[config.mk]
export PLATFORM = asap7
export DESIGN_NAME = uart_word_join_flat
export DESIGN_NICKNAME = d
export VERILOG_FILES = /design/src/rtl/uart_word_join_if.sv /design/src/rtl/uart_word_join.sv /design/src/flat_wrapper.sv
export SDC_FILE = /design/constraint.sdc
export NUM_CORES = 1
export LEC_CHECK = 0
export BUFFER_PORTS_ARGS = -buffer_cell BUFx3_ASAP7_75t_R
export CORE_MARGIN = 1.5
export CORE_UTILIZATION = 42
export CORNER = WC
export DETAILED_ROUTE_END_ITERATION = 10
export SYNTH_ARGS = -nofsm -noshare
export SYNTH_HDL_FRONTEND = slang
export SYNTH_SLANG_ARGS = --single-unit
[constraint.sdc]
# times in ps, capacitances in fF
create_clock -name clock -period 810 [get_ports clock]
set_input_delay 81 -clock clock [delete_from_list [all_inputs] [get_ports clock]]
set_output_delay 81 -clock clock [all_outputs]
set_load 0.5 [all_outputs]
[src/rtl/uart_word_join_if.sv]
// -----------------------------------------------------------------------------
// uart_word_join_if
// Bundles the byte-in / word-out signals of uart_word_join.
//   master : the assembler side (consumes bytes, produces words and flags)
//   slave  : the environment side (UART receiver plus word consumer)
// Signals:
//   byte_in     [WORD_PART] received byte, qualified by byte_valid
//   byte_valid  one-cycle pulse per received byte
//   word_out    [WORD_SIZE] assembled word, stable while word_valid=1
//   word_valid  word_out holds an unconsumed word
//   word_ready  consumer accepts word_out when word_valid=1
//   overflow    sticky, a completed word was dropped
//   timeout_err one-cycle pulse, a partial word was discarded
// -----------------------------------------------------------------------------
interface uart_word_join_if #(
  parameter int WORD_SIZE = 32,
  parameter int WORD_PART = 8
);
  logic [WORD_PART-1:0] byte_in;
  logic                 byte_valid;
  logic [WORD_SIZE-1:0] word_out;
  logic                 word_valid;
  logic                 word_ready;
  logic                 overflow;
  logic                 timeout_err;

  modport master (
    input  byte_in, byte_valid, word_ready,
    output word_out, word_valid, overflow, timeout_err
  );

  modport slave (
    output byte_in, byte_valid, word_ready,
    input  word_out, word_valid, overflow, timeout_err
  );
endinterface

[src/rtl/uart_word_join.sv]
// -----------------------------------------------------------------------------
// uart_word_join
// Reassembles a UART byte stream into WORD_SIZE-bit words, first byte into the
// most-significant part. Completed words sit in a one-entry output register
// with a valid/ready handshake; a completion that finds the register full and
// not being drained is dropped and sets the sticky overflow flag.
// Optional feature macro: UART_WORD_JOIN_TIMEOUT_EN
//   defined   : an inter-byte timer discards a stalled partial word and pulses
//               timeout_err
//   undefined : no timer, timeout_err tied low, partial words held forever
// Ports:
//   clock  system clock, rising edge
//   reset  asynchronous, active-high
//   bus    uart_word_join_if.master (byte input, word output, status flags)
// WORD_SIZE must be a multiple of WORD_PART with at least two parts.
// -----------------------------------------------------------------------------
module uart_word_join #(
  parameter int WORD_SIZE     = 32,
  parameter int WORD_PART     = 8,
  parameter int CLQ_FREQ      = 200_000_000,
  parameter int BAUD_RATE     = 115200,
  parameter int TIMEOUT_BYTES = 4
) (
  input  logic              clock,
  input  logic              reset,
  uart_word_join_if.master  bus
);

  localparam int PARTS = WORD_SIZE / WORD_PART;
  localparam int CNT_W = (PARTS > 1) ? $clog2(PARTS) : 1;

  // The byte counter is the state: zero means no partial word is held.
  typedef enum logic {ST_IDLE, ST_ASSEMBLE} state_e;

  state_e               state;
  logic [CNT_W-1:0]     cnt_q, cnt_d;
  logic [WORD_SIZE-1:0] shift_q, shift_d;
  logic [WORD_SIZE-1:0] word_q, word_d;
  logic                 valid_q, valid_d;
  logic                 ovf_q, ovf_d;
  logic [WORD_SIZE-1:0] next_word;
  logic                 last_part;
  logic                 complete;
  logic                 out_free;
  logic                 expire;

  assign state     = (cnt_q == '0) ? ST_IDLE : ST_ASSEMBLE;
  assign last_part = (cnt_q == CNT_W'(PARTS - 1));
  assign next_word = {shift_q[WORD_SIZE-WORD_PART-1:0], bus.byte_in};
  assign complete  = bus.byte_valid && last_part;
  // The output slot can take a new word if empty or drained this very cycle.
  assign out_free  = !valid_q || bus.word_ready;

`ifdef UART_WORD_JOIN_TIMEOUT_EN
  localparam int LIMIT = TIMEOUT_BYTES * 10 * (CLQ_FREQ / BAUD_RATE);
  localparam int TMR_W = $clog2(LIMIT + 1);

  logic [TMR_W-1:0] tmr_q, tmr_d;
  logic             terr_q, terr_d;

  // A byte in the expiry cycle takes priority over the timeout.
  assign expire = (state == ST_ASSEMBLE) && !bus.byte_valid &&
                  (tmr_q == TMR_W'(LIMIT - 1));

  always_comb begin
    tmr_d  = tmr_q;
    terr_d = 1'b0;
    if (bus.byte_valid) begin
      tmr_d = '0;
    end else if (expire) begin
      tmr_d  = '0;
      terr_d = 1'b1;
    end else if (state == ST_ASSEMBLE) begin
      tmr_d = tmr_q + TMR_W'(1);
    end
  end

  always_ff @(posedge clock or posedge reset) begin
    if (reset) begin
      tmr_q  <= '0;
      terr_q <= 1'b0;
    end else begin
      tmr_q  <= tmr_d;
      terr_q <= terr_d;
    end
  end

  assign bus.timeout_err = terr_q;
`else
  assign expire          = 1'b0;
  assign bus.timeout_err = 1'b0;
`endif

  always_comb begin
    cnt_d   = cnt_q;
    shift_d = shift_q;
    word_d  = word_q;
    valid_d = valid_q;
    ovf_d   = ovf_q;

    if (valid_q && bus.word_ready) begin
      valid_d = 1'b0;
    end

    if (bus.byte_valid) begin
      shift_d = next_word;
      cnt_d   = last_part ? '0 : cnt_q + CNT_W'(1);
    end else if (expire) begin
      cnt_d   = '0;
      shift_d = '0;
    end

    if (complete) begin
      if (out_free) begin
        word_d  = next_word;
        valid_d = 1'b1;
      end else begin
        ovf_d = 1'b1;
      end
    end
  end

  always_ff @(posedge clock or posedge reset) begin
    if (reset) begin
      cnt_q   <= '0;
      shift_q <= '0;
      word_q  <= '0;
      valid_q <= 1'b0;
      ovf_q   <= 1'b0;
    end else begin
      cnt_q   <= cnt_d;
      shift_q <= shift_d;
      word_q  <= word_d;
      valid_q <= valid_d;
      ovf_q   <= ovf_d;
    end
  end

  assign bus.word_out   = word_q;
  assign bus.word_valid = valid_q;
  assign bus.overflow   = ovf_q;

endmodule
[src/flat_wrapper.sv]
// flat-port wrapper written by rule: the top's interface ports become plain ports
module uart_word_join_flat 
#(
  parameter int WORD_SIZE     = 32,
  parameter int WORD_PART     = 8,
  parameter int CLQ_FREQ      = 200_000_000,
  parameter int BAUD_RATE     = 115200,
  parameter int TIMEOUT_BYTES = 4
)
  (clock, reset, bus_byte_in, bus_byte_valid, bus_word_ready, bus_word_out, bus_word_valid, bus_overflow, bus_timeout_err);
  uart_word_join_if #(.WORD_SIZE(WORD_SIZE), .WORD_PART(WORD_PART)) bus_i ();
  input  logic clock;
  input  logic reset;
  input wire logic [$bits(bus_i.byte_in)-1:0] bus_byte_in;
  input wire logic [$bits(bus_i.byte_valid)-1:0] bus_byte_valid;
  input wire logic [$bits(bus_i.word_ready)-1:0] bus_word_ready;
  output wire logic [$bits(bus_i.word_out)-1:0] bus_word_out;
  output wire logic [$bits(bus_i.word_valid)-1:0] bus_word_valid;
  output wire logic [$bits(bus_i.overflow)-1:0] bus_overflow;
  output wire logic [$bits(bus_i.timeout_err)-1:0] bus_timeout_err;
  assign bus_i.byte_in = bus_byte_in;
  assign bus_i.byte_valid = bus_byte_valid;
  assign bus_i.word_ready = bus_word_ready;
  assign bus_word_out = bus_i.word_out;
  assign bus_word_valid = bus_i.word_valid;
  assign bus_overflow = bus_i.overflow;
  assign bus_timeout_err = bus_i.timeout_err;
  uart_word_join #(.WORD_SIZE(WORD_SIZE), .WORD_PART(WORD_PART), .CLQ_FREQ(CLQ_FREQ), .BAUD_RATE(BAUD_RATE), .TIMEOUT_BYTES(TIMEOUT_BYTES)) u_core (.clock(clock), .reset(reset), .bus(bus_i));
endmodule
[asap7_excerpts/config.mk]
# Excerpt of asap7/config.mk
# The design's config.mk overrides what is set with ?=.
export DONT_USE_CELLS          = *x1p*_ASAP7* *xp*_ASAP7*
export DONT_USE_CELLS          += SDF* ICG*
export IO_PLACER_H             ?= M4
export IO_PLACER_V             ?= M5
export MIN_ROUTING_LAYER       ?= M2
export MIN_CLK_ROUTING_LAYER   ?= M4
export MAX_ROUTING_LAYER       ?= M7
[asap7_excerpts/tech.lef]
# Excerpt of asap7/lef/asap7_tech_1x_201209.lef
LAYER M1
  TYPE ROUTING ;
  DIRECTION VERTICAL ;
  PITCH 0.036 ;
  WIDTH 0.018 ;
END M1
LAYER M2
  TYPE ROUTING ;
  DIRECTION HORIZONTAL ;
  WIDTH 0.018 ;
  PITCH 0.045 0.036 ;
END M2
LAYER M3
  TYPE ROUTING ;
  DIRECTION VERTICAL ;
  PITCH 0.036 ;
  WIDTH 0.018 ;
END M3
LAYER M4
  TYPE ROUTING ;
  DIRECTION HORIZONTAL ;
  PITCH 0.048 ;
  WIDTH 0.024 ;
END M4
LAYER M5
  TYPE ROUTING ;
  DIRECTION VERTICAL ;
  PITCH 0.048 ;
  WIDTH 0.024 ;
END M5
LAYER M6
  TYPE ROUTING ;
  DIRECTION HORIZONTAL ;
  PITCH 0.064 ;
  WIDTH 0.032 ;
END M6
LAYER M7
  TYPE ROUTING ;
  DIRECTION VERTICAL ;
  PITCH 0.064 ;
  WIDTH 0.032 ;
  TYPE ROUTING ;
  DIRECTION VERTICAL ;
END M7
# Excerpt of asap7/lef/asap7sc7p5t_28_R_1x_220121a.lef
SITE asap7sc7p5t
  CLASS CORE ;
  SIZE 0.054 BY 0.270 ;
END asap7sc7p5t
[asap7_excerpts/setRC.tcl]
# Excerpt of asap7/setRC.tcl
# Resistance in kohm and capacitance in fF, per um of wire. Final timing uses extracted values instead.
set_layer_rc -layer M2 -resistance 4.62311E-02 -capacitance 1.84542E-01
set_layer_rc -layer M3 -resistance 3.63251E-02 -capacitance 1.53955E-01
set_layer_rc -layer M4 -resistance 2.03083E-02 -capacitance 1.89434E-01
set_layer_rc -layer M5 -resistance 1.93005E-02 -capacitance 1.71593E-01
set_layer_rc -layer M6 -resistance 1.18619E-02 -capacitance 1.76146E-01
set_layer_rc -layer M7 -resistance 1.25311E-02 -capacitance 1.47030E-01
set_wire_rc -signal -resistance 3.23151E-02 -capacitance 1.73323E-01
set_wire_rc -clock -resistance 5.13971E-02 -capacitance 1.44549E-01
[asap7_excerpts/cells.lib]
/* An excerpt, not the whole library; the values are those that the flow read. It holds, for a
   selection of cell families, the type with the most total area after synthesis of run 1. It also
   covers part of the worst setup path after synthesis of run 1. Some of that path's arcs have their
   delay table, with only the index points near the path's slews and loads. Further tables are
   examples, with their first few index points only. Units and nominal conditions, the same in each
   file, are given once. Other cells, attributes and tables are omitted. */
/* asap7/lib/NLDM/asap7sc7p5t_INVBUF_RVT_SS_nldm_220122.lib.gz */
library (asap7sc7p5t_INVBUF_RVT_SS_nldm_211120) {
  delay_model : table_lookup;
  capacitive_load_unit (1,ff);
  leakage_power_unit : "1pW";
  time_unit : "1ps";
  voltage_unit : "1V";
  nom_temperature : 100;
  nom_voltage : 0.63;
  operating_conditions (PVT_0P63V_100C) {
    process : 1;
    temperature : 100;
    voltage : 0.63;
  }
  lu_table_template (delay_template_7x7_x1) {
    variable_1 : input_net_transition;
    variable_2 : total_output_net_capacitance;
  }
  cell (BUFx6f_ASAP7_75t_R) {
    area : 0.1458;
    pin (Y) {
      direction : output;
      function : "A";
      timing () {
        related_pin : "A";
        timing_sense : positive_unate;
        timing_type : combinational;
        cell_rise (delay_template_7x7_x1) {
          index_1 ("40, 80");
          index_2 ("2.88, 5.76");
          values ( \
            "32.6793, 36.4116", \
            "41.9632, 45.89" \
          );
        }
      }
    }
    pin (A) {
      direction : input;
      capacitance : 1.11924;
      rise_capacitance : 1.11924;
      fall_capacitance : 1.11802;
    }
  }
}
/* asap7/lib/NLDM/asap7sc7p5t_OA_RVT_SS_nldm_211120.lib.gz */
library (asap7sc7p5t_OA_RVT_SS_nldm_211120) {
  lu_table_template (delay_template_7x7_x1) {
    variable_1 : input_net_transition;
    variable_2 : total_output_net_capacitance;
  }
  cell (OA21x2_ASAP7_75t_R) {
    area : 0.10206;
    leakage_power () {
      value : 2495.68;
    }
    pin (Y) {
      direction : output;
      function : "(A1 * B) + (A2 * B)";
      timing () {
        related_pin : "A2";
        timing_sense : positive_unate;
        timing_type : combinational;
        cell_rise (delay_template_7x7_x1) {
          index_1 ("20, 40, 80");
          index_2 ("1.44, 2.88");
          values ( \
            "34.4244, 40.1702", \
            "40.7443, 46.4653", \
            "50.5105, 56.3339" \
          );
        }
      }
    }
    pin (A1) {
      direction : input;
      capacitance : 0.513005;
      rise_capacitance : 0.508331;
      fall_capacitance : 0.513005;
    }
    pin (A2) {
      direction : input;
      capacitance : 0.542924;
      rise_capacitance : 0.542924;
      fall_capacitance : 0.542145;
    }
    pin (B) {
      direction : input;
      capacitance : 0.531608;
      rise_capacitance : 0.531608;
      fall_capacitance : 0.525547;
    }
  }
}
/* asap7/lib/NLDM/asap7sc7p5t_SEQ_RVT_SS_nldm_220123.lib */
library (asap7sc7p5t_SEQ_RVT_SS_nldm_220123) {
  lu_table_template (delay_template_7x7) {
    variable_1 : input_net_transition;
    variable_2 : total_output_net_capacitance;
  }
  power_lut_template (passive_power_template_7x1) {
    variable_1 : input_transition_time;
  }
  cell (DFFASRHQNx1_ASAP7_75t_R) {
    area : 0.37908;
    leakage_power () {
      value : 4004.39;
    }
    pin (QN) {
      direction : output;
      function : "IQN";
      timing () {
        related_pin : "CLK";
        timing_sense : non_unate;
        timing_type : rising_edge;
        cell_rise (delay_template_7x7) {
          index_1 ("5, 10");
          index_2 ("2.88, 5.76");
          values ( \
            "97.0244, 119.339", \
            "98.8772, 121.191" \
          );
        }
      }
    }
    pin (CLK) {
      direction : input;
      capacitance : 0.433982;
      rise_capacitance : 0.433982;
      fall_capacitance : 0.433396;
      internal_power () {
        when : "(!D * !RESETN * !SETN * !QN)";
        rise_power (passive_power_template_7x1) {
          index_1 ("5, 10, 20");
          values ( \
            "0.212268, 0.210696, 0.208206" \
          );
        }
      }
    }
    pin (D) {
      direction : input;
      capacitance : 0.527811;
      rise_capacitance : 0.527811;
      fall_capacitance : 0.521693;
    }
    pin (RESETN) {
      direction : input;
      capacitance : 0.704025;
      rise_capacitance : 0.704025;
      fall_capacitance : 0.701066;
    }
    pin (SETN) {
      direction : input;
      capacitance : 1.02641;
      rise_capacitance : 1.02641;
      fall_capacitance : 1.0259;
    }
    ff (IQN,IQNN) {
      clear : "!SETN";
      clocked_on : "CLK";
      next_state : "!D";
      preset : "!RESETN";
    }
  }
}
/* asap7/lib/NLDM/asap7sc7p5t_SIMPLE_RVT_SS_nldm_211120.lib.gz */
library (asap7sc7p5t_SIMPLE_RVT_SS_nldm_211120) {
  lu_table_template (delay_template_7x7_x1) {
    variable_1 : input_net_transition;
    variable_2 : total_output_net_capacitance;
  }
  cell (AND4x2_ASAP7_75t_R) {
    area : 0.11664;
    pin (Y) {
      direction : output;
      function : "(A * B * C * D)";
      timing () {
        related_pin : "D";
        timing_sense : positive_unate;
        timing_type : combinational;
        cell_rise (delay_template_7x7_x1) {
          index_1 ("5, 10, 20, 40");
          index_2 ("1.44, 2.88, 5.76");
          values ( \
            "52.18, 59.5983, 71.6266", \
            "53.3875, 60.7908, 72.8452", \
            "55.3168, 62.7108, 74.7944", \
            "58.718, 66.1273, 78.1732" \
          );
        }
      }
    }
    pin (A) {
      direction : input;
      capacitance : 0.551918;
      rise_capacitance : 0.551509;
      fall_capacitance : 0.551918;
    }
    pin (B) {
      direction : input;
      capacitance : 0.510145;
      rise_capacitance : 0.510145;
      fall_capacitance : 0.500609;
    }
    pin (C) {
      direction : input;
      capacitance : 0.506516;
      rise_capacitance : 0.506516;
      fall_capacitance : 0.496073;
    }
    pin (D) {
      direction : input;
      capacitance : 0.524189;
      rise_capacitance : 0.524189;
      fall_capacitance : 0.512559;
    }
  }
  cell (OR2x6_ASAP7_75t_R) {
    area : 0.17496;
    pin (Y) {
      direction : output;
      function : "(A) + (B)";
      timing () {
        related_pin : "A";
        timing_sense : positive_unate;
        timing_type : combinational;
        cell_rise (delay_template_7x7_x1) {
          index_1 ("40, 80");
          index_2 ("2.88, 5.76, 11.52");
          values ( \
            "39.6048, 43.7347, 50.7626", \
            "51.3959, 55.7269, 62.9268" \
          );
        }
      }
    }
    pin (A) {
      direction : input;
      capacitance : 0.949366;
      rise_capacitance : 0.949366;
      fall_capacitance : 0.948624;
    }
    pin (B) {
      direction : input;
      capacitance : 0.935059;
      rise_capacitance : 0.919841;
      fall_capacitance : 0.935059;
    }
  }
  cell (OR5x1_ASAP7_75t_R) {
    area : 0.11664;
    leakage_power () {
      value : 872.959;
    }
    pin (Y) {
      direction : output;
      function : "(A) + (B) + (C) + (D) + (E)";
    }
    pin (A) {
      direction : input;
      capacitance : 0.483058;
      rise_capacitance : 0.483058;
      fall_capacitance : 0.480976;
    }
    pin (B) {
      direction : input;
      capacitance : 0.434739;
      rise_capacitance : 0.428503;
      fall_capacitance : 0.434739;
    }
    pin (C) {
      direction : input;
      capacitance : 0.433194;
      rise_capacitance : 0.425076;
      fall_capacitance : 0.433194;
    }
    pin (D) {
      direction : input;
      capacitance : 0.434474;
      rise_capacitance : 0.424912;
      fall_capacitance : 0.434474;
    }
    pin (E) {
      direction : input;
      capacitance : 0.47167;
      rise_capacitance : 0.461119;
      fall_capacitance : 0.47167;
    }
  }
}
Word-level counts from Yosys, hierarchy flattened
Cells that the tools add are included.

Flip-flop bits (word level): 60. Output and inout bits: 35. Bits of input ports: 12.

Equal/unequal tests: 1. Muxes and demuxes: 6. Reductions and logical operators: 6. Bitwise logic cells: 1. Add/sub/neg operators: 1.

Operator list (count): 24-bit two-way mux (1); 2-bit two-way mux (2); 2-bit AND reduction (2); 1-bit two-way mux (3); 2-bit by 1-bit adder with 2-bit output (second input constant) (1); 2-bit equality test (second input constant) (1); 1-bit logical AND (2); 1-bit zero test (1); 1-bit logical OR (1); 1-bit NOT (1).

Longest topological paths before layout
Gate-level depths: netlist of run 1.

Word-level depth: 4. Depth in mapped cells: 6.

Least setup slack after synthesis of run 1
No wires, ideal clock.

Path kind: flip-flop to flip-flop. Start point: reg u_core.valid_q, in the netlist u_core.bus.word_valid. End point: reg u_core.word_q[0], in the netlist u_core.bus.word_out[0]. Data required time: 776.0 ps. Setup time: 34.0 ps. Arrival time: 282.8 ps. Cell stages (with the launch flop): 5. Path slack: 493.2 ps. Cells stage by stage: DFFASRHQNx1 -> OR2x6 -> AND4x2 -> BUFx6f -> OA21x2.

Longest elaborated chain between the ends: 3.

Ends and longest elaborated chain: start: declaration (line uart_word_join.sv:39) `logic valid_q, valid_d;`; start signal: assignment (line uart_word_join.sv:134) `valid_q <= valid_d;`; 1-bit zero test (line uart_word_join.sv:52) `assign out_free = !valid_q || bus.word_ready;`; 1-bit logical OR (line uart_word_join.sv:52); 2-bit AND reduction (no source line); end signal: assignment (line uart_word_join.sv:133) `word_q <= word_d;`; end: declaration (line uart_word_join.sv:38) `logic [WORD_SIZE-1:0] word_q, word_d;`.

No other way between the ends. A chain may end at the register's enable or synchronous reset.

Final worst setup path of run 1
Start point: reg u_core.cnt_q[1]. End point: reg u_core.word_q[18], in the netlist u_core.bus.word_out[18].

Longest elaborated chain between the ends: 3.

Ends and longest elaborated chain: start: declaration (line uart_word_join.sv:36) `logic [CNT_W-1:0] cnt_q, cnt_d;`; start signal: assignment (line uart_word_join.sv:131) `cnt_q <= cnt_d;`; 2-bit equality test (line uart_word_join.sv:48) `assign last_part = (cnt_q == CNT_W'(PARTS - 1));`; 1-bit logical AND (line uart_word_join.sv:50) `assign complete = bus.byte_valid && last_part;`; 2-bit AND reduction (no source line).

No other way between the ends.

Use of the excerpt's cells after synthesis of run 1
Cells by type: DFFASRHQNx1 (count 60, area 22.745 um2); OA21x2 (count 56, area 5.715 um2); OR5x1 (count 32, area 3.732 um2); BUFx6f (count 4, area 0.583 um2); OR2x6 (count 1, area 0.175 um2); AND4x2 (count 1, area 0.117 um2); types not in the excerpt (13) (count 113, area 7.057 um2); all cells (count 267, area 40.124 um2).

Slew, load and delay along the worst setup path after synthesis of run 1
No wires, ideal clock.

Path kind: flip-flop to flip-flop. Clock arrival at the launching flip-flop: 0.0 ps.

Arcs: DFFASRHQNx1 (pins CLK to QN, transitions rise to rise, slew at the input 0.0 ps, fanout 3, load capacitance 3.29 fF, arc delay 98.3 ps, arrival at the output 98.3 ps); OR2x6 (pins A to Y, transitions rise to rise, slew at the input 67.6 ps, fanout 3, load capacitance 2.48 fF, arc delay 47.2 ps, arrival at the output 145.5 ps); AND4x2 (pins D to Y, transitions rise to rise, slew at the input 16.9 ps, fanout 5, load capacitance 4.44 fF, arc delay 68.7 ps, arrival at the output 214.2 ps); BUFx6f (pins A to Y, transitions rise to rise, slew at the input 47.6 ps, fanout 10, load capacitance 5.43 fF, arc delay 37.8 ps, arrival at the output 251.9 ps); OA21x2 (pins A2 to Y, transitions rise to rise, slew at the input 20.2 ps, fanout 1, load capacitance 0.53 fF, arc delay 30.8 ps, arrival at the output 282.8 ps).

Arrival time: 282.8 ps. Data required time: 776.0 ps. Path slack: 493.2 ps.

==> flow_metrics.py, run 1 <==
metrics = {
    "status": {
        "status": "complete, no violations",
    },
    "grt": {
        "gr-usage-all-layers_pct": 5.634,
        "grt_overflow_total": 0,
        "grt_pass1_vias": 2508,
        "grt_pass1_wl_um": 1200,
        "grt_max_degree": 50,
    },
    "logic_synthesis": {
        "ys_seq_area_share_pct": 56.69,
        "synth_flop_cell": "DFFASRHQNx1",
        "synthTopCellsByArea": "DFFASRHQNx1 57%, OA21x2 14%, OR5x1 9.3%",
        "yosys_warnings": 1,
        "synth_largest_area_cell": "DFFASRHQNx1",
        "postSynth.asyncResetShare_pct": 100.0,
        "synth_top_area_share_pct": 56.69,
        "synth_cell_types": 19,
        "synth-seq-cells": 60,
        "syn_avg_cell_area_um2": 0.1503,
        "synthesis.area_um2": 40.12,
        "syn_inst": 267,
    },
    "drt": {
        "wl_per_cell_um": 1.677,
        "wl_m3_um": 338,
        "dr_wl_m4_um": 69,
        "top_layer_used": "M5",
        "drtIter0Drc": 58,
        "routed_via_density": 5.961,
        "totalWireLength_um": 733,
        "wl_m2_um": 300,
        "antenna_left": 0,
        "drcViolationCount": 0,
        "vias": 2605,
        "firstDrtPassIters": 2,
    },
    "clock_tree": {
        "clkSinkCount": 60,
        "root_buffer": "BUFx2",
        "clockBufferDepth": 2,
        "clk_latency_ps": 90,
        "cts.clk_slew.worst_paths_ps": 47,
        "cts_buffers": 9,
        "cts-htree-levels": 3,
        "cts-hold-fix-buffers": 0,
        "postCtsResizedCells": 0,
        "postCtsSetupBuffers": 0,
        "cts_tree": "done",
    },
    "floorplanning": {
        "ios": 47,
        "die_w_um": 12.77,
        "die_h_um": 12.77,
        "core_um2": 91.85,
        "die-area_um2": 163.2,
        "initial_core_util_pct": 43.68,
        "rows": 35,
    },
    "placement": {
        "dpl.hpwl_um": 492.8,
        "place_ws_ps": 354.9,
        "io_buffers": 45,
        "place.gp.congestion": 0.5204,
    },
    "cells_and_area": {
        "drive_gt1_share_pct": 34.33,
        "syn2layout_area_growth_pct": 20.97,
        "nFillCells": 507,
        "seq_area_um2": 22.74,
        "final_nets": 375,
        "antenna_cells": 0,
        "multi_input_area_um2": 12.61,
    },
    "sta": {
        "worst_slack_ps": 363.2,
        "tns_ps": 0,
        "hold_viol": 0,
        "tightest_slew_ps": 264.2,
        "fin_skew_ps": 9.044,
        "slew_headroom_pct": 17.42,
        "finalSetupViolations": 0,
        "rsz0062_at_grt": "false",
        "period_share_pct": 55.16,
        "fin_crit_ps": 446.8,
        "clock.fmax_mhz": 2238,
        "hold_ws_ps": 15.03,
        "slew_violations": 0,
    },
    "setup_path": {
        "rr_worst_depth": 4,
        "cp.required_ps": 870,
        "critPathCaptureType": "register",
        "r2r_end": "u_core.bus.word_out[18]",
        "critPathMaxStageDelay_ps": 133,
        "critPathArrivalTime_ps": 507,
        "cp_slowest_cell": "AND4x2",
        "worstSetupStartpointType": "register",
        "crit_buf_inv": 2,
        "crit_type": "register to register",
        "crit_start": "u_core.cnt_q[1]",
        "rrSetupSlack_ps": 363,
        "cp_max_fo": 34,
        "r2r-start": "u_core.cnt_q[1]",
        "crit_family": "simple AND/OR/NAND/NOR gates",
        "cp_cell_sequence": "BUFx2 -> INVx1 -> AND4x2 -> OA21x2",
    },
    "power_and_ir_drop": {
        "cellLeakagePower_uw": 0.4179,
        "peakVddDrop_v": 0.001312,
        "power-per-cell-area_nw_per_um2": 5212,
    },
    "worst_hold_path": {
        "whs_endpoint": "u_core.shift_q[4]",
        "hold_path.class": "input port to register",
        "min_path_cells": 2,
        "hp-start": "bus_byte_in[4]",
    },
    "run": {
        "maxCapViolCount": 0,
    },
}
worst max-delay path by stage:
stage	end	depth (start not counted)
floorplan	u_core.bus.overflow	1
global placement	u_core.bus.overflow	4
detailed placement	u_core.bus.overflow	4
CTS	u_core.bus.word_out[9]	4
global route	u_core.bus.word_out[18]	4
finish	u_core.bus.word_out[18]	4
metrics by stage:
step | util [%] | power [uW] | instances | area, um2
global route | 52.84 | 264.6 | 437 | 48.54
detailed placement | 51.14 | 208.5 | 422 | 46.98
floorplan | - | 178.7 | 326 | 42.70
CTS | 52.84 | 255.7 | 437 | 48.54
global placement | 51.14 | 208.0 | 422 | 46.98
finish | 52.84 | 253.0 | 437 | 48.54
routing by layer:
metal | vias up | track usage (%)
M1 | 1005 | -
M2 | 1445 | 12.30
M3 | 124 | 10.61
M4 | 31 | 3.096
M5 | 0 | 1.790
M6 | 0 | 0
M7 | - | 0
area by class of cell:
cell class | instances | share of cell area [%]
sequential | 60 | 46.86
multi-input combinational | 121 | 25.98
timing repair buffer | 48 | 8.561
inverter | 62 | 5.677
tie | 61 | 5.497
tap | 70 | 4.205
clock buffer | 15 | 3.214
flip-flops by register name, indices dropped and copies added, names as in the netlist:
signal,count
u_core.bus.overflow,1
u_core.bus.word_out,32
u_core.cnt_q,2
u_core.shift_q,24
u_core.bus.word_valid,1
cells in the mapped netlist, types with 4 or more instances:
| master | n |
|---|---|
| BUFx2 | 14 |
| BUFx3 | 4 |
| BUFx6f | 4 |
| DFFASRHQNx1 | 60 |
| INVx1 | 61 |
| NAND2x1 | 25 |
| OA21x2 | 56 |
| OR5x1 | 32 |
cells in the final DEF (no fill, tap or decap):
master / Yosys / layout
AND2x2: 1 / 1
AND4x2: 1 / 1
AO21x1: 1 / 1
BUFx10: 0 / 2
BUFx2: 14 / 14
BUFx3: 4 / 45
BUFx8: 0 / 2
DFFASRHQNx1: 60 / 60
INVx1: 61 / 60
INVx2: 1 / 1
INVx3: 0 / 1
NAND2x1: 25 / 25
NOR2x2: 1 / 1
OA21x2: 56 / 56
OAI21x1: 1 / 1
OR2x6: 1 / 1
OR3x1: 1 / 1
OR5x1: 32 / 32
TIEHIx1: 1 / 60
TIELOx1: 1 / 1
XNOR2x2: 1 / 1
cell families after synthesis:
family / share of synthesized area, %
other cells: 0.2180
buf+inv: 11.66
flops: 56.69
compound gates: 14.75
simple gates: 16.28
xor+xnor: 0.3997
power breakdown:
part,total (uW),switching [uW],internal [uW]
registers,106,7.81,98.4
clock network,47.8,22.7,25.1
logic,98.8,45.2,53.3
No activity file was read; power rests on OpenSTA's default activity.
==> run 2: changes to the inputs <==
--- a/config.mk
+++ b/config.mk
@@ -10,6 +10,7 @@
 export CORE_UTILIZATION = 42
 export CORNER = WC
 export DETAILED_ROUTE_END_ITERATION = 10
+export PLACE_DENSITY = 0.66
 export SYNTH_ARGS = -nofsm -noshare
 export SYNTH_HDL_FRONTEND = slang
 export SYNTH_SLANG_ARGS = --single-unit
==> constraint.sdc (replaced) <==
# times in ps, capacitances in fF
create_clock -name clock -period 370 [get_ports clock]
set_input_delay 37 -clock clock [delete_from_list [all_inputs] [get_ports clock]]
set_output_delay 37 -clock clock [all_outputs]
set_load 0.5 [all_outputs]
==> flow_metrics.py, run 2 (synthesized netlist as in run 1, its figures left out) <==
metrics = {
    "setup_path": {
        "cp.required_ps": 429,
        "cp_cell_sequence": "OR2x6 -> AND4x2 -> BUFx3 -> OA21x2",
        "critPathCaptureType": "register",
        "crit_buf_inv": 1,
        "critPathArrivalTime_ps": 415,
        "crit_start": "u_core.bus.word_valid",
        "r2r-start": "u_core.bus.word_valid",
        "cp_slowest_cell": "DFFASRHQNx1",
        "worstSetupStartpointType": "register",
        "critPathMaxStageDelay_ps": 115,
        "cp_max_fo": 19,
        "crit_type": "register to register",
        "crit_family": "flip-flops",
    },
    "sta": {
        "period_share_pct": 96.13,
        "tns_ps": 0,
        "fin_skew_ps": 9.490,
        "hold_viol": 0,
        "clock.fmax_mhz": 2811,
        "worst_slack_ps": 14.31,
        "rsz0062_at_grt": "false",
        "finalSetupViolations": 0,
        "hold_ws_ps": 11.06,
        "slew_headroom_pct": 45.60,
        "fin_crit_ps": 355.7,
        "tightest_slew_ps": 174.1,
        "slew_violations": 0,
    },
    "cells_and_area": {
        "drive_gt1_share_pct": 38.68,
        "nFillCells": 492,
        "largest_register_ff_count": 32,
        "seq_area_um2": 22.74,
        "syn2layout_area_growth_pct": 26.20,
        "final_nets": 402,
        "antenna_cells": 0,
        "fin_area_um2": 50.64,
        "layout_common_cells": "60 x INVx1, 60 x DFFASRHQNx1, 60 x TIEHIx1",
        "multi_input_area_um2": 12.61,
    },
    "floorplanning": {
        "die_w_um": 12.77,
        "die_h_um": 12.77,
        "core_um2": 91.85,
        "die-area_um2": 163.2,
        "rows": 35,
        "ios": 47,
        "initial_core_util_pct": 43.68,
    },
    "worst_hold_path": {
        "hp-start": "bus_byte_valid",
        "hold_path.class": "input port to register",
    },
    "clock_tree": {
        "clockBufferDepth": 2,
        "postCtsSetupBuffers": 0,
        "cts_tree": "done",
        "cts_buffers": 9,
        "cts.clk_slew.worst_paths_ps": 45,
        "clkSinkCount": 60,
        "cts-htree-levels": 3,
        "clk_latency_ps": 92,
        "root_buffer": "BUFx2",
        "postCtsResizedCells": 0,
    },
    "grt": {
        "grt_max_degree": 39,
        "grt_pass1_vias": 2615,
        "gr-usage-all-layers_pct": 5.839,
        "grt_pass1_wl_um": 1234,
        "grt_overflow_total": 0,
    },
    "power_and_ir_drop": {
        "cellLeakagePower_uw": 0.4501,
        "power-per-cell-area_nw_per_um2": 11070,
        "pwr-share-comb_pct": 39.9,
        "power.share.clock_pct": 18.5,
        "p_sw_share_pct": 30.06,
        "seqPwrFrac_pct": 41.7,
        "peakVddDrop_v": 0.002760,
        "intPower_uw": 391.7,
        "power.switching_uw": 168.5,
    },
    "run": {
        "maxCapViolCount": 0,
    },
    "placement": {
        "io_buffers": 45,
        "dpl.hpwl_um": 515.5,
        "place.gp.congestion": 0.5152,
        "placed_cell_area_um2": 47.59,
        "place_ws_ps": 28.43,
    },
    "drt": {
        "drtIter0Drc": 59,
        "vias": 2816,
        "totalWireLength_um": 753,
        "routed_via_density": 6.082,
        "antenna_left": 0,
        "firstDrtPassIters": 2,
        "drcViolationCount": 0,
        "wl_per_cell_um": 1.626,
    },
    "status": {
        "status": "complete, no violations",
    },
}
-- run 2: cell count changes in the layout (fill, tap and decap cells not counted) --
cell    before  now
BUFx10       2    3
BUFx2       14   36
BUFx3       45   47
BUFx6f       0    2
BUFx8        2    1
-- run 2: layout make-up --
class	instances	share of cell area, %
Tie cell	61	5.269
Inverter	62	5.442
Clock buffer	14	2.995
Multi-Input combinational cell	121	24.91
Tap cell	70	4.031
Sequential cell	60	44.92
Timing Repair Buffer	75	12.44
-- run 2: worst paths after layout --
| kind | endpoint | slack (ps) | cells past startpoint |
|---|---|---|---|
| setup / recovery | u_core.bus.word_out[15] | 14 | 4 |
| min in group asynchronous | u_core.bus.word_out[10] | 28 | 4 |
| setup reg to reg | u_core.bus.word_out[15] | 14 | 4 |
| hold reg to reg | u_core.bus.overflow | 83 | 1 |
| hold / removal | u_core.cnt_q[0] | 11 | 3 |
| max in group asynchronous | u_core.bus.word_out[19] | 209 | 5 |
-- run 2: timing repair --
action / CTS / global route
hold endpoints to repair: 48 / 7
hold buffers: 19 / 2
setup endpoints to repair: 0 / 0
-- run 2: through the flow --
step / util (%) / std cells / total power, uW
2_1_floorplan: - / 326 / 390.8
3_3_place_gp: 51.81 / 428 / 458.3
3_5_place_dp: 51.81 / 428 / 460.8
5_1_grt: 55.13 / 463 / 584.5
6_report: 55.13 / 463 / 560.6
4_1_cts: 54.97 / 461 / 565.2
-- run 2: power groups by stage --
stage          clock network, uW  registers (uW)  logic [uW]
2_1_floorplan                  0             239         152
3_3_place_gp                   0             238         220
3_5_place_dp                   0             239         222
4_1_cts                      105             234         226
5_1_grt                      110             236         239
6_report                     103             234         223
-- run 2: worst min-delay path, delay by kind of cell --
family	cells	cell delay (ps)
buffers and inverters	2	53
XOR/XNOR	1	41
-- run 2: per-layer routing --
| metal | track usage [%] | vias up | wire length (um) | share of wire (%) |
|---|---|---|---|---|
| M1 | - | 1058 | - | - |
| M2 | 12.34 | 1567 | 282 | 37 |
| M3 | 11.50 | 155 | 372 | 49 |
| M4 | 2.612 | 36 | 72 | 9.6 |
| M5 | 2.263 | 0 | 26 | 3.5 |
| M6 | 0 | 0 | 0 | 0 |
| M7 | 0 | - | 0 | 0 |
==> run 3: changes to the inputs <==
==> constraint.sdc (replaced) <==
# times in ps, capacitances in fF
create_clock -name clock -period 370 [get_ports clock]
set_input_delay 74 -clock clock [delete_from_list [all_inputs] [get_ports clock]]
set_output_delay 74 -clock clock [all_outputs]
set_load 0.5 [all_outputs]
==> flow_metrics.py, run 3 (synthesized netlist as in run 1, its figures left out) <==
metrics = {
    "status": {
        "status": "complete, no violations",
    },
    "clock_tree": {
        "clk_latency_ps": 92,
        "clockBufferDepth": 2,
        "root_buffer": "BUFx2",
        "cts-htree-levels": 3,
        "postCtsResizedCells": 0,
        "cts.clk_slew.worst_paths_ps": 47,
        "cts_buffers": 9,
        "cts_tree": "done",
        "clkSinkCount": 60,
    },
    "setup_path": {
        "critPathMaxStageDelay_ps": 116,
        "cp_cell_sequence": "OR2x6 -> AND4x2 -> BUFx3 -> OA21x2",
        "worstSetupStartpointType": "register",
        "cp_slowest_cell": "DFFASRHQNx1",
        "crit_type": "register to register",
        "critPathArrivalTime_ps": 416,
        "cp_max_fo": 19,
        "cp.required_ps": 429,
        "critPathCaptureType": "register",
    },
    "sta": {
        "fin_skew_ps": 10.34,
        "finalSetupViolations": 0,
        "clock.fmax_mhz": 2807,
        "slew_violations": 0,
        "hold_ws_ps": 10.36,
        "period_share_pct": 96.30,
        "rsz0062_at_grt": "false",
        "slew_headroom_pct": 50.21,
        "hold_viol": 0,
        "fin_crit_ps": 356.3,
        "tightest_slew_ps": 159.3,
        "tns_ps": 0,
    },
    "cells_and_area": {
        "antenna_cells": 0,
        "final_util_pct": 53.89,
        "largest_register_ff_count": 32,
        "fin_area_um2": 49.50,
        "syn2layout_area_growth_pct": 23.37,
        "final_nets": 385,
        "drive_gt1_share_pct": 36.07,
        "layout_common_cells": "60 x INVx1, 60 x DFFASRHQNx1, 60 x TIEHIx1",
        "nFillCells": 520,
    },
    "drt": {
        "antenna_left": 0,
        "totalWireLength_um": 714,
        "routed_via_density": 6.011,
        "firstDrtPassIters": 4,
        "drcViolationCount": 0,
        "vias": 2687,
        "wl_per_cell_um": 1.597,
        "drtIter0Drc": 44,
    },
    "floorplanning": {
        "core_um2": 91.85,
        "die-area_um2": 163.2,
        "initial_core_util_pct": 43.68,
        "die_w_um": 12.77,
        "die_h_um": 12.77,
        "ios": 47,
        "rows": 35,
    },
    "power_and_ir_drop": {
        "cellLeakagePower_uw": 0.4357,
        "peakVddDrop_v": 0.002971,
        "power-per-cell-area_nw_per_um2": 11270,
        "finalPower_uw": 557.8,
    },
    "run": {
        "maxCapViolCount": 0,
    },
    "grt": {
        "grt_pass1_wl_um": 1191,
        "gr-usage-all-layers_pct": 5.601,
        "grt_pass1_vias": 2552,
        "grt_max_degree": 35,
        "grt_overflow_total": 0,
    },
    "worst_hold_path": {
        "hold_path.class": "input port to register",
    },
    "placement": {
        "io_buffers": 45,
        "placed_cell_area_um2": 47.79,
        "dpl.hpwl_um": 513.8,
        "place.gp.congestion": 0.5248,
    },
}
[run 3: changes by cell type in the layout (fill, tap and decap cells not counted)]
cell    delta
BUFx3      +1
BUFx2     -18
BUFx5      +1
BUFx10     -1
BUFx8      +1
[run 3: worst paths after layout]
path,start,endpoint,slack (ps),depth (start not counted)
worst min register to register,u_core.bus.overflow,u_core.bus.overflow,84,1
max in group asynchronous,reset,u_core.bus.word_out[8],235,4
worst max-delay path,u_core.bus.word_valid,u_core.bus.word_out[19],14,4
worst max register to register,u_core.bus.word_valid,u_core.bus.word_out[19],14,4
min in group asynchronous,reset,u_core.bus.word_valid,16,3
worst min-delay path,bus_byte_in[1],u_core.shift_q[1],10,2
[run 3: per-layer routing]
| layer | routed length (um) | global-route usage, % | up-vias | share of wire [%] |
|---|---|---|---|---|
| M7 | 0 | 0 | - | 0 |
| M4 | 76 | 2.805 | 34 | 11 |
| M6 | 0 | 0 | 0 | 0 |
| M2 | 272 | 11.96 | 1495 | 38 |
| M3 | 338 | 10.71 | 133 | 47 |
| M5 | 27 | 2.163 | 0 | 3.8 |
| M1 | - | - | 1025 | - |
[run 3: per-stage QoR]
step                worst slack [ps]  instances
global placement               32.29        430
global route                   4.859        447
floorplan                      26.05        326
detailed placement             28.51        430
CTS                            15.27        446
finish                         13.70        447
[run 3: critical path: cells and delay by family (launching register included)]
family                 cells  cell delay [ps]
DFF                        1              116
and+or+nand+nor            2              102
buffers and inverters      1               52
AOI/OAI and AO/OA          1               46
[run 3: power by group]
group	switching, uW	internal, uW
registers	17.7	215
logic	100	120
clock network	49.1	54.8
[run 3: what timing repair did]
action / CTS / global route
hold endpoints to repair: 19 / 1
setup buffers: 0 / 0
hold buffers: 1 / 1
[run 3: final cells by class]
cell class                      instances  area (um2)  area share [%]
Tie cell                               61       2.668           5.390
Tap cell                               70       2.041           4.124
Inverter                               62       2.756           5.567
Multi-Input combinational cell        121       12.61           25.48
Timing Repair Buffer                   58       5.118           10.34
Sequential cell                        60       22.74           45.95
Clock buffer                           15       1.560           3.152
